==> src/rtl/mlp_controller.sv <==
// mlp_controller: sequences the MLP datapath through one classification per
// stored sample (62 inputs -> 30 hidden -> 10 outputs on 8 PUs).
//
// state  | meaning
// IDLE   | waiting for start
// PREP   | batch accepted, one setup cycle before the first sample
// WH_CLR | clear datapath counter before hidden-weight load
// WH     | stream hidden weights 0..29 into the PU weight registers
// LX     | load sample s from input memory
// GCLR   | clear counter at the start of a neuron group
// MUL    | multiply slot k
// ADD    | accumulate slot k
// ACT    | apply activation
// WR     | write group results into hidden/output registers
// WO_CLR | clear datapath counter before output-weight load
// WO     | stream output weights 0..9
// LXO    | load hidden activations as the next layer's input
// RES    | present label for sample s
// FIN    | batch complete, done pulse
//
// Ports:
//   clk, rst           clock, async active-high reset
//   start, num_samples batch request (num_samples latched on accept)
//   busy, done         batch status
//   result_valid, result, result_idx   one label per sample
//   cnt_out, out       datapath counter value and classifier label
//   rst_cnt .. ld_out_o  registered datapath controls
module mlp_controller #(
  parameter int N_HID = 30,
  parameter int N_OUT = 10,
  parameter int N_PU  = 8
) (
  input  logic        clk,
  input  logic        rst,
  input  logic        start,
  input  logic [10:0] num_samples,
  output logic        busy,
  output logic        done,
  output logic        result_valid,
  output logic [3:0]  result,
  output logic [9:0]  result_idx,
  input  logic [4:0]  cnt_out,
  input  logic [3:0]  out,
  output logic        rst_cnt,
  output logic        cnt,
  output logic        mem_read,
  output logic        acc,
  output logic        ld_add,
  output logic        ld_mult,
  output logic        ld_x,
  output logic        sel_h_o,
  output logic [4:0]  addr1,
  output logic [3:0]  addr2,
  output logic [9:0]  addr3,
  output logic [2:0]  sel_64bit,
  output logic [2:0]  sel_reg,
  output logic [29:0] ld,
  output logic [29:0] ld_out_h,
  output logic [9:0]  ld_out_o
);

  localparam logic [4:0] WH_LAST = 5'(N_HID - 1);
  localparam logic [4:0] WO_LAST = 5'(N_OUT - 1);
  localparam logic [2:0] K_LAST  = 3'(N_PU - 1);
  // The output layer only needs the upper half of the MUL slots.
  localparam logic [2:0] K_OUT_FIRST = 3'(N_PU / 2);

  typedef enum logic [3:0] {
    IDLE, PREP, WH_CLR, WH, LX, GCLR, MUL, ADD, ACT, WR,
    WO_CLR, WO, LXO, RES, FIN
  } state_t;

  state_t      state;
  logic [9:0]  s;
  logic [10:0] n_lat;
  logic [1:0]  g;
  logic [2:0]  k;
  logic        ph;        // 0: hidden layer, 1: output layer
  logic        last_smp;

  assign last_smp = ({1'b0, s} == (n_lat - 11'd1));

  // Outputs are registered together with the state, so each branch loads
  // the controls that belong to the state being entered. The datapath
  // counter advances on the same edge, so weight addresses are loaded with
  // the value cnt_out will hold next cycle.
  always_ff @(posedge clk or posedge rst) begin
    if (rst) begin
      state        <= IDLE;
      s            <= '0;
      n_lat        <= '0;
      g            <= '0;
      k            <= '0;
      ph           <= 1'b0;
      busy         <= 1'b0;
      done         <= 1'b0;
      result_valid <= 1'b0;
      result       <= '0;
      result_idx   <= '0;
      rst_cnt      <= 1'b0;
      cnt          <= 1'b0;
      mem_read     <= 1'b0;
      acc          <= 1'b0;
      ld_add       <= 1'b0;
      ld_mult      <= 1'b0;
      ld_x         <= 1'b0;
      sel_h_o      <= 1'b0;
      addr1        <= '0;
      addr2        <= '0;
      addr3        <= '0;
      sel_64bit    <= '0;
      sel_reg      <= '0;
      ld           <= '0;
      ld_out_h     <= '0;
      ld_out_o     <= '0;
    end else begin
      done         <= 1'b0;
      result_valid <= 1'b0;
      result       <= '0;
      result_idx   <= '0;
      rst_cnt      <= 1'b0;
      cnt          <= 1'b0;
      mem_read     <= 1'b0;
      acc          <= 1'b0;
      ld_add       <= 1'b0;
      ld_mult      <= 1'b0;
      ld_x         <= 1'b0;
      sel_h_o      <= 1'b0;
      addr1        <= '0;
      addr2        <= '0;
      addr3        <= '0;
      sel_64bit    <= '0;
      sel_reg      <= '0;
      ld           <= '0;
      ld_out_h     <= '0;
      ld_out_o     <= '0;

      case (state)
        IDLE: begin
          busy <= 1'b0;
          if (start) begin
            n_lat <= num_samples;
            s     <= '0;
            if (num_samples == 11'd0) begin
              state <= FIN;
              done  <= 1'b1;
            end else begin
              state <= PREP;
              busy  <= 1'b1;
            end
          end
        end

        PREP: begin
          state   <= WH_CLR;
          rst_cnt <= 1'b1;
        end

        WH_CLR: begin
          state    <= WH;
          mem_read <= 1'b1;
          cnt      <= 1'b1;
          addr1    <= 5'd0;
          ld       <= 30'd1;
        end

        WH: begin
          if (cnt_out == WH_LAST) begin
            state    <= LX;
            mem_read <= 1'b1;
            ld_x     <= 1'b1;
            addr3    <= s;
          end else begin
            mem_read <= 1'b1;
            cnt      <= 1'b1;
            addr1    <= cnt_out + 5'd1;
            ld       <= 30'd1 << (cnt_out + 5'd1);
          end
        end

        LX: begin
          state   <= GCLR;
          g       <= 2'd0;
          ph      <= 1'b0;
          rst_cnt <= 1'b1;
        end

        GCLR: begin
          state     <= MUL;
          k         <= ph ? K_OUT_FIRST : 3'd0;
          ld_mult   <= 1'b1;
          sel_64bit <= ph ? K_OUT_FIRST : 3'd0;
          sel_reg   <= {1'b0, g};
          sel_h_o   <= ph;
        end

        MUL: begin
          state     <= ADD;
          ld_add    <= 1'b1;
          sel_64bit <= k;
          sel_reg   <= {1'b0, g};
          sel_h_o   <= ph;
        end

        ADD: begin
          sel_reg <= {1'b0, g};
          sel_h_o <= ph;
          if (k == K_LAST) begin
            state <= ACT;
            acc   <= 1'b1;
          end else begin
            state     <= MUL;
            k         <= k + 3'd1;
            ld_mult   <= 1'b1;
            sel_64bit <= k + 3'd1;
          end
        end

        ACT: begin
          state   <= WR;
          sel_reg <= {1'b0, g};
          sel_h_o <= ph;
          if (ph)
            ld_out_o <= g[0] ? 10'h300 : 10'h0FF;
          else if (g == 2'd3)
            ld_out_h <= 30'h3F00_0000;   // last group covers neurons 24..29 only
          else
            ld_out_h <= 30'hFF << {g, 3'b000};
        end

        WR: begin
          if (!ph && g == 2'd3) begin
            state   <= WO_CLR;
            rst_cnt <= 1'b1;
          end else if (ph && g == 2'd1) begin
            state        <= RES;
            result_valid <= 1'b1;
            result       <= out;
            result_idx   <= s;
          end else begin
            state   <= GCLR;
            g       <= g + 2'd1;
            rst_cnt <= 1'b1;
            sel_reg <= {1'b0, g + 2'd1};
            sel_h_o <= ph;
          end
        end

        WO_CLR: begin
          state    <= WO;
          mem_read <= 1'b1;
          sel_h_o  <= 1'b1;
          cnt      <= 1'b1;
          addr2    <= 4'd0;
          ld       <= 30'd1;
        end

        WO: begin
          sel_h_o <= 1'b1;
          if (cnt_out == WO_LAST) begin
            state <= LXO;
            ld_x  <= 1'b1;
          end else begin
            mem_read <= 1'b1;
            cnt      <= 1'b1;
            addr2    <= cnt_out[3:0] + 4'd1;
            ld       <= 30'd1 << (cnt_out + 5'd1);
          end
        end

        LXO: begin
          state   <= GCLR;
          g       <= 2'd0;
          ph      <= 1'b1;
          rst_cnt <= 1'b1;
          sel_h_o <= 1'b1;
        end

        RES: begin
          if (last_smp) begin
            state <= FIN;
            done  <= 1'b1;
            busy  <= 1'b0;
          end else begin
            state   <= WH_CLR;
            s       <= s + 10'd1;
            rst_cnt <= 1'b1;
          end
        end

        FIN: begin
          state <= IDLE;
          busy  <= 1'b0;
        end

        default: begin
          state <= IDLE;
          busy  <= 1'b0;
        end
      endcase
    end
  end

endmodule
==> config.mk <==
export PLATFORM = asap7
export DESIGN_NAME = mlp_controller
export DESIGN_NICKNAME = d
export VERILOG_FILES = /design/src/rtl/mlp_controller.sv
export SDC_FILE = /design/constraint.sdc
export NUM_CORES = 1
export LEC_CHECK = 0
export ABC_AREA = 1
export BUFFER_PORTS_ARGS = -buffer_cell BUFx3_ASAP7_75t_R
export CAP_MARGIN = 40
export CORE_MARGIN = 3
export CORE_UTILIZATION = 60
export CORNER = BC
export CTS_CLUSTER_SIZE = 8
export DETAILED_ROUTE_END_ITERATION = 10
export PLACE_DENSITY = 0.87
export SLEW_MARGIN = 20
export SYNTH_ARGS = -nofsm -noshare
export SYNTH_HDL_FRONTEND = slang
export SYNTH_SLANG_ARGS = --single-unit
==> constraint.sdc <==
# times in ps, capacitances in fF
create_clock -name clk -period 409 [get_ports clk]
set_clock_uncertainty 10 [all_clocks]
set_input_delay 61.35 -clock clk [delete_from_list [all_inputs] [get_ports clk]]
set_output_delay 61.35 -clock clk [all_outputs]
set_load 10 [all_outputs]
* Word-level counts from Yosys, hierarchy flattened
Cells that the tools add are included.
** Storage, ports and cells
- Flip-flop bits (word level) :: 151
- Input bits :: 23
- Output and inout bits :: 120
- Logic and storage cells :: 160
** Cells by class
- Add/subtract/negate cells :: 6
- Equality and inequality tests :: 27
- Shift operators :: 2
- Multiplexer cells :: 75
- Bitwise logic cells :: 1
- Reductions and logical operators :: 22
** Operators with widths (number)
- two-way mux 30 bit :: 5
- two-way mux 10 bit :: 10
- one-hot mux 30 bit (3 select lines) :: 1
- two-way mux 4 bit :: 13
- one-hot mux 4 bit (13 select lines) :: 1
- left shift 1 x 5 -> 30 bit (first input constant) :: 1
- left shift 8 x 5 -> 30 bit (first input constant) :: 1
- equality test 4 bit (second input constant) :: 6
- two-way mux 1 bit :: 22
- one-hot mux 10 bit (2 select lines) :: 1
- equality test 4 x 3 -> 1 bit (second input constant) :: 4
- inequality test 2 bit (second input constant) :: 8
- one-hot mux 1 bit (3 select lines) :: 4
- OR reduction 12 bit :: 1
- equality test 10 x 11 -> 1 bit :: 1
- logical NOT 11 bit :: 1
- subtractor 11 x 1 -> 11 bit (second input constant) :: 1
- adder 10 x 1 -> 10 bit (second input constant) :: 1
- two-way mux 5 bit :: 2
- one-hot mux 1 bit (2 select lines) :: 5
- two-way mux 3 bit :: 3
- one-hot mux 3 bit (3 select lines) :: 1
- AND reduction 3 bit :: 3
- OR reduction 3 bit :: 3
- other kinds (22) :: 34

* Longest topological paths before layout
Gate-level depths: netlist (run 1).
- Depth after elaboration :: 5
- Depth in mapped cells :: 12
- Depth with buffers taken out :: 11

* Worst setup path after synthesis (run 1)
No wires, ideal clock.
- Path type :: register to register
- From :: register n_lat[1]
- To :: register s[4]
- Setup time :: 14.9 ps
- Data arrival time :: 218.5 ps
- Required time :: 384.1 ps
- Path slack :: 165.6 ps
- Cell stages (with the launch flop) :: 13
- Buffers on the path :: 1
- Clock period less this slack :: 243.4 ps
- Path through :: DFFASRHQNx1 NAND2x2 NOR2x2 AOI21x1 INVx2 AOI21x1 INVx2 AOI21x1 NAND2x1 OAI21x1 BUFx12f NAND3x2 NAND2x2
** Between the ends
- Cells in the longest elaborated chain, start to end :: 4
** Ends and longest elaborated chain
- from (decl) :: line 75 : logic [10:0] n_lat;
- from (signal assigned) :: line 142 : n_lat <= num_samples;
- subtractor 11 x 1 -> 11 bit :: line 81 : assign last_smp = ({1'b0, s} == (n_lat - 11'd1));
- equality test 10 x 11 -> 1 bit :: line 81
- inequality test 2 bit (no line)
- AND reduction 3 bit (no line)
- to (signal assigned) :: line 286 : s <= s + 10'd1;
- to (decl) :: line 74 : logic [9:0] s;
No other way between the ends.
A chain may end at the register's enable or synchronous reset.

* Worst setup path after layout (run 1)
- From :: register n_lat[0]
- To :: register s[2]
The elaborated chain is that of the path after synthesis.

==> results of run 1 <==
## logic make-up (layout without fill, tap and decap cells)
| logic type | count (synthesis) | in the layout | share of synthesized area |
|---|---|---|---|
| AO/OA/AOI/OAI | 74 | 74 | 0.08809 |
| XOR/XNOR | 14 | 14 | 0.02508 |
| buffers and inverters | 205 | 338 | 0.1241 |
| flip-flops | 116 | 116 | 0.4848 |
| other | 2 | 117 | 0.0009645 |
| AND/OR/NAND/NOR | 235 | 235 | 0.2770 |
## routing by layer
metal,vias up,routed length (um)
M7,-,0
M6,0,0
M5,0,84
M4,72,283
M3,403,987
M2,3292,668
M1,2304,-
## worst reg2reg max path: cells and delay by family (launching register included)
family                 cells  stage delay [ps]
buffers and inverters      3               55
DFF                        1               58
AOI/OAI and AO/OA          4               54
and+or+nand+nor            5               88
## synthesized netlist by cell type, types with 4 or more instances
cell,number
BUFx2_ASAP7_75t_R,47
NOR2x1_ASAP7_75t_R,48
INVx1_ASAP7_75t_R,139
AND4x1_ASAP7_75t_R,7
AND2x2_ASAP7_75t_R,31
AND3x1_ASAP7_75t_R,62
XOR2x2_ASAP7_75t_R,9
AND5x1_ASAP7_75t_R,7
NAND3x1_ASAP7_75t_R,5
OA21x2_ASAP7_75t_R,8
AO21x1_ASAP7_75t_R,27
DFFASRHQNx1_ASAP7_75t_R,116
NAND3x2_ASAP7_75t_R,12
OAI21x1_ASAP7_75t_R,22
INVx2_ASAP7_75t_R,10
NOR2x2_ASAP7_75t_R,6
NAND2x1_ASAP7_75t_R,32
OR4x1_ASAP7_75t_R,4
NAND2x2_ASAP7_75t_R,13
AOI21x1_ASAP7_75t_R,9
## worst min-delay path by stage
| stage | slack, ps | to | cells after the start |
|---|---|---|---|
| 5_1_grt | 0.2 | n_lat[3] | 2 |
| 4_1_cts | 2 | n_lat[10] | 2 |
| 6_report | 3 | n_lat[6] | 2 |
| 3_5_place_dp | 36 | busy | 3 |
| 2_1_floorplan | 35 | ph | 1 |
| 3_3_place_gp | 36 | busy | 3 |
## through the flow
step | setup WS [ps] | hold slack [ps]
after floorplan | 122.9 | 34.83
after global placement | 140.5 | 35.96
after detailed placement | 136.0 | 36.12
after CTS | 131.5 | 1.959
after global routing | 116.6 | 0.1602
final | 127.2 | 3.032
## cell type report
| cell class | count | area, um^2 | share of cell area |
|---|---|---|---|
| sequential | 116 | 43.97 | 0.3891 |
| multi-input combinational | 323 | 35.39 | 0.3131 |
| timing repair buffer | 156 | 13.75 | 0.1217 |
| inverter | 151 | 6.823 | 0.06038 |
| tie | 117 | 5.118 | 0.04528 |
| clock buffer | 26 | 4.972 | 0.04399 |
| tap | 88 | 2.566 | 0.02271 |
| clock inverter | 5 | 0.4228 | 0.003741 |
## power groups by stage
stage | sequential [mW] | combinational (mW) | clock [mW]
after floorplan | 0.430 | 0.651 | 0
after global placement | 0.439 | 0.718 | 0
after detailed placement | 0.441 | 0.734 | 0
after CTS | 0.436 | 0.740 | 0.519
after global routing | 0.440 | 0.769 | 0.535
final | 0.435 | 0.739 | 0.518
==> results_dict.tcl, run 1 <==
set metrics [dict create \
    synth-main-ff-cell "DFFASRHQNx1_ASAP7_75t_R" \
    worstPathCellList "NAND2x2 -> NOR2x2 -> AOI21x1 -> INVx2 -> AOI21x1 -> INVx2 -> AOI21x1 -> NAND2x1 -> OAI21x1 -> BUFx3 -> NAND3x2 -> NAND2x2" \
    cell_internal_pwr_mw 0.9617 \
    synth_cell_types 37 \
    dr_total_vias 6071 \
    post-route-drc-count 0 \
    total_power_consumption_mw 1.693 \
    clock_root_buffer "BUFx4_ASAP7_75t_R" \
    cts.reportedPaths.clkPinSlew_ps 11 \
    gp_congestion 0.5498 \
    seqPwrFrac 0.257 \
    grt_remaining_overflow 0 \
    leading_cell_types_in_the_layout_fill_and_taps_excluded "BUFx3_ASAP7_75t_R, INVx1_ASAP7_75t_R, DFFASRHQNx1_ASAP7_75t_R, TIEHIx1_ASAP7_75t_R, AND3x1_ASAP7_75t_R" \
    holdCritPathClass "in -> reg" \
    buffer_count_from_post_cts_setup_fixing 0 \
    power_switching_share 0.4320 \
    start_util 0.6228 \
    number_of_buffers_added_on_ports 141 \
    sequential_fraction_of_the_synthesis_area 0.4848 \
    registers.top_by_ff_count "ld" \
    grt_use_m3 0.1465 \
    yosys_warnings 1 \
    grt_use_m4 0.04268 \
    ctsLongestPathBuffers 2 \
    final_layout_size_suffix_gt1_frac 0.3154 \
    final.fill_count 636 \
    clock_sink_count 116 \
    antennaDiodeCount 0 \
    cp-startpoint "n_lat[0]" \
    post_cts_resized 0 \
    critical-path-top-delay-family "simple AND/OR/NAND/NOR gates" \
    sum_of_negative_setup_slack_ps 0 \
    largest_reg_flops 30 \
    dr.pass1.iters 4 \
    postPlaceCellArea_um2 107.0 \
    coreArea_um2 145.6 \
    crit_path_max_fanout 10 \
    slowest_delay_ps 58 \
    achievable_frequency_mhz 3549 \
    reg2reg_depth 12 \
    cts_max_level 4 \
    place_hpwl_mm 1.638 \
    first_iter_violations 152 \
    p_per_area_nw_per_um2 14980 \
    type_of_origin_of_the_critical_path "flop" \
    final-setup-viol-count 0 \
    setup_repair_after_global_routing_missed_its_margin "false" \
    syn_area_per_cell_um2 0.1404 \
    yosys_register_bits 116 \
    timing.rr.start "n_lat[0]" \
    maximum_capacitance_violations 0 \
    critical_path_depth 12 \
    crit_top_cell "AOI21x1_ASAP7_75t_R" \
    final_nets 905 \
    drv_slew 0 \
    post_drt_via_cell_ratio 6.182 \
    reg2reg_setup_slack_ps 127 \
    netlist_area_um2 90.70 \
    pin_count 143 \
    worst-path-buf-inv 3 \
    largest_registers "ld (30), n_lat (11)" \
    critical_path.endpoint_type "flop" \
    clk-insertion-delay-late_ps 61 \
    final_antenna_net_count 0 \
    grt_util_all_layers 0.07274 \
    crit_path_top_delay_cell "DFFASRHQNx1_ASAP7_75t_R" \
    area_growth_syn_to_layout_pct 24.59 \
    final_min_period_over_clock_period 0.6889 \
    cts_inserted_buffers 17 \
    synth.area.top_cells "DFFASRHQNx1_ASAP7_75t_R, INVx1_ASAP7_75t_R, AND3x1_ASAP7_75t_R, NOR2x1_ASAP7_75t_R, NAND3x2_ASAP7_75t_R" \
    crit-reg2reg-capture "s[2]" \
    timing.critical_path.required_ps 444 \
    net-switching-power_mw 0.7313 \
    grt_pass1_vias 5818 \
    route.detailed.wl_per_inst_um 2.060 \
    layout.cells.non_filler 982 \
    grt_max_degree 48 \
    post_layout_instance_area_um2 113.0 \
    max_slew_margin 0.4982 \
    busiest_layer "M3" \
    synth_area_leader_cell "DFFASRHQNx1_ASAP7_75t_R" \
    clock_power_share 0.306 \
    wire_length_of_the_first_global_routing_pass_mm 3.130 \
    place.detailed.instances 942 \
    gr-usage-m2 0.1438 \
    placementRows 44 \
    die-area_um2 334.7 \
    p_leak_nw 59.71 \
    fp.dieH_um 18.30 \
    share_comb_of_total_power 0.437 \
    layout.core_utilization 0.7760 \
    post-route-min-period_ps 281.8 \
    wl_mm 2.023 \
    post_synth_inst_count 646 \
    mostFrequentLayoutCell "BUFx3_ASAP7_75t_R" \
    async_flop_share 1.000 \
    cts_tree "built" \
    critPathKind "reg -> reg" \
    hold_buffers 4 \
    finalHoldViolations 0 \
    status "finished clean" \
    synth_largest_type_area_fraction 0.4848 \
    irDropWorstVdd_v 0.005618 \
    endpoint "s[2]" \
    crit_arrival_ps 317 \
    dieWidth_um 18.30 \
    hp-start "num_samples[6]" \
    worst_slew_pin_slew_ps 160.6 \
]
(Power assumes the default switching activity.)
==> run 2: changes to the inputs <==
CORE_UTILIZATION = 56   (was 60)
PLACE_DENSITY = 0.82   (was 0.87)
clock period = 290 ps   (was 409 ps; I/O delays follow)
==> run 2 against run 1 <==
  * First-iteration DRC count fell by 21%
  * Clock-buffer cell count fell by 5
  * Highest routed layer unchanged
  * Combinational power increased by 43%
  * Critical endpoint is now s[5]
  * Non-clock buffer count increased by 35
  * Critical path depth did not move
==> results_dict.tcl, run 2 (synthesis results as in run 1) <==
set metrics [dict create \
    wl_mm 1.938 \
    post_cts_resized 0 \
    holdCritPathClass "in -> reg" \
    final_antenna_net_count 0 \
    cts_tree "built" \
    post-route-drc-count 0 \
    clk-insertion-delay-late_ps 61 \
    gr-usage-m2 0.1455 \
    worst_slew_pin_slew_ps 145.5 \
    place.detailed.instances 951 \
    dieWidth_um 18.73 \
    setup_repair_after_global_routing_missed_its_margin "false" \
    maximum_capacitance_violations 0 \
    grt_remaining_overflow 0 \
    layout.core_utilization 0.7355 \
    dr_total_vias 6127 \
    routedLengthm2_um 689 \
    busiest_layer "M2" \
    leading_cell_types_in_the_layout_fill_and_taps_excluded "BUFx3_ASAP7_75t_R, INVx1_ASAP7_75t_R, DFFASRHQNx1_ASAP7_75t_R, TIEHIx1_ASAP7_75t_R, AND3x1_ASAP7_75t_R" \
    type_of_origin_of_the_critical_path "flop" \
    cts_inserted_buffers 17 \
    final-setup-viol-count 0 \
    pre_cts_ws_ps 30.28 \
    crit-reg2reg-capture "s[5]" \
    grt_pass1_vias 5786 \
    grt_max_degree 44 \
    cts_max_level 4 \
    p_per_area_nw_per_um2 20410 \
    grt_use_m3 0.1298 \
    max_slew_margin 0.5453 \
    critPathKind "reg -> reg" \
    drv_slew 0 \
    finalHoldViolations 0 \
    pin_count 143 \
    whs_ps 2.401 \
    irDropWorstVdd_v 0.006413 \
    final_nets 940 \
    final_layout_size_suffix_gt1_frac 0.3419 \
    timing.critical_path.required_ps 325 \
    registers.top_by_ff_count "ld" \
    clock_root_buffer "BUFx4_ASAP7_75t_R" \
    post-route-min-period_ps 265.4 \
    mostFrequentLayoutCell "BUFx3_ASAP7_75t_R" \
    min_delay_worst_endpoint "ld[24]" \
    area_growth_syn_to_layout_pct 27.81 \
    first_iter_violations 120 \
    reg2reg_setup_slack_ps 25 \
    m4_wirelength_from_detailed_routing_um 268 \
    place_hpwl_mm 1.577 \
    fp.dieH_um 18.73 \
    final_min_period_over_clock_period 0.9151 \
    status "finished clean" \
    placementRows 46 \
    m3WireLength_um 909 \
    sum_of_negative_setup_slack_ps 0 \
    number_of_buffers_added_on_ports 141 \
    layout.cells.non_filler 1022 \
    post_drt_via_cell_ratio 5.995 \
    buffer_count_from_post_cts_setup_fixing 0 \
    coreArea_um2 157.6 \
    largest_reg_flops 30 \
    hp-start "cnt_out[1]" \
    crit_arrival_ps 301 \
    start_util 0.5755 \
    p_leak_nw 61.07 \
    wire_length_of_the_first_global_routing_pass_mm 2.985 \
    timing.rr.start "n_lat[1]" \
    gp_congestion 0.5508 \
    ctsLongestPathBuffers 2 \
    cp-startpoint "n_lat[1]" \
    cts.reportedPaths.clkPinSlew_ps 12 \
    hold_depth 3 \
    final_critical_path_setup_slack_ps 24.62 \
    reg2reg_depth 12 \
    grt_use_m4 0.03134 \
    critical_path.endpoint_type "flop" \
    clock_sink_count 116 \
    antennaDiodeCount 0 \
    crit_path_max_fanout 10 \
    dr.pass1.iters 4 \
    grt_util_all_layers 0.06674 \
    hold_buffers 36 \
    largest_registers "ld (30), n_lat (11)" \
    die-area_um2 350.7 \
    route.detailed.wl_per_inst_um 1.896 \
    achievable_frequency_mhz 3768 \
]
run 2: changes by cell type in the layout (fill, tap and decap cells not counted), sizes merged:
cell and delta:
CKINVDC +2, INV +4, BUF +30
run 2: worst max-delay path, cell delays in order, from the launching register on:
cell,delay (ps)
DFFASRHQNx1_ASAP7_75t_R,60
NAND2x2_ASAP7_75t_R,21
NOR2x2_ASAP7_75t_R,23
AOI21x1_ASAP7_75t_R,18
INVx2_ASAP7_75t_R,11
AOI21x1_ASAP7_75t_R,15
INVx2_ASAP7_75t_R,8
AOI21x1_ASAP7_75t_R,10
NAND2x1_ASAP7_75t_R,10
OAI21x1_ASAP7_75t_R,12
BUFx6f_ASAP7_75t_R,27
NAND3x2_ASAP7_75t_R,11
NAND2x2_ASAP7_75t_R,8
run 2: report_power, final:
part / internal [mW] / total, mW / leakage [nW] / switching, mW
sequential: 0.516 / 0.607 / 11.9 / 0.0912
clock: 0.421 / 0.704 / 4.75 / 0.283
combinational: 0.369 / 1.06 / 44.4 / 0.686
total: 1.31 / 2.37 / 61.1 / 1.06
run 2: worst max-delay path by stage:
stage | cells past startpoint | endpoint | slack, ps
floorplan | 1 | acc | 22
global placement | 12 | s[1] | 37
detailed placement | 12 | s[5] | 30
CTS | 12 | s[0] | 26
global route | 12 | s[5] | 14
finish | 12 | s[5] | 25
run 2: stage by stage:
stage                     power [mW]  instance area [um^2]
after floorplan                1.525                 95.73
after global placement         1.644                 107.5
after detailed placement       1.659                 107.5
after CTS                      2.374                 115.7
after global routing           2.444                 115.9
final                          2.366                 115.9
run 2: metal layers:
metal,part of all wire,vias up
M7,0,-
M6,0,0
M5,0.037,0
M4,0.14,75
M3,0.47,414
M2,0.36,3264
M1,-,2374
run 2: cell type report:
cell class              instances  area, um^2
clock buffers                  21       4.126
well taps                      92       2.683
tie cells                     117       5.118
clock inverters                11       1.502
repair buffers                191       16.32
fillers                       761       41.68
inverters                     151       6.823
multi-input cells             323       35.39
flip-flops and latches        116       43.97
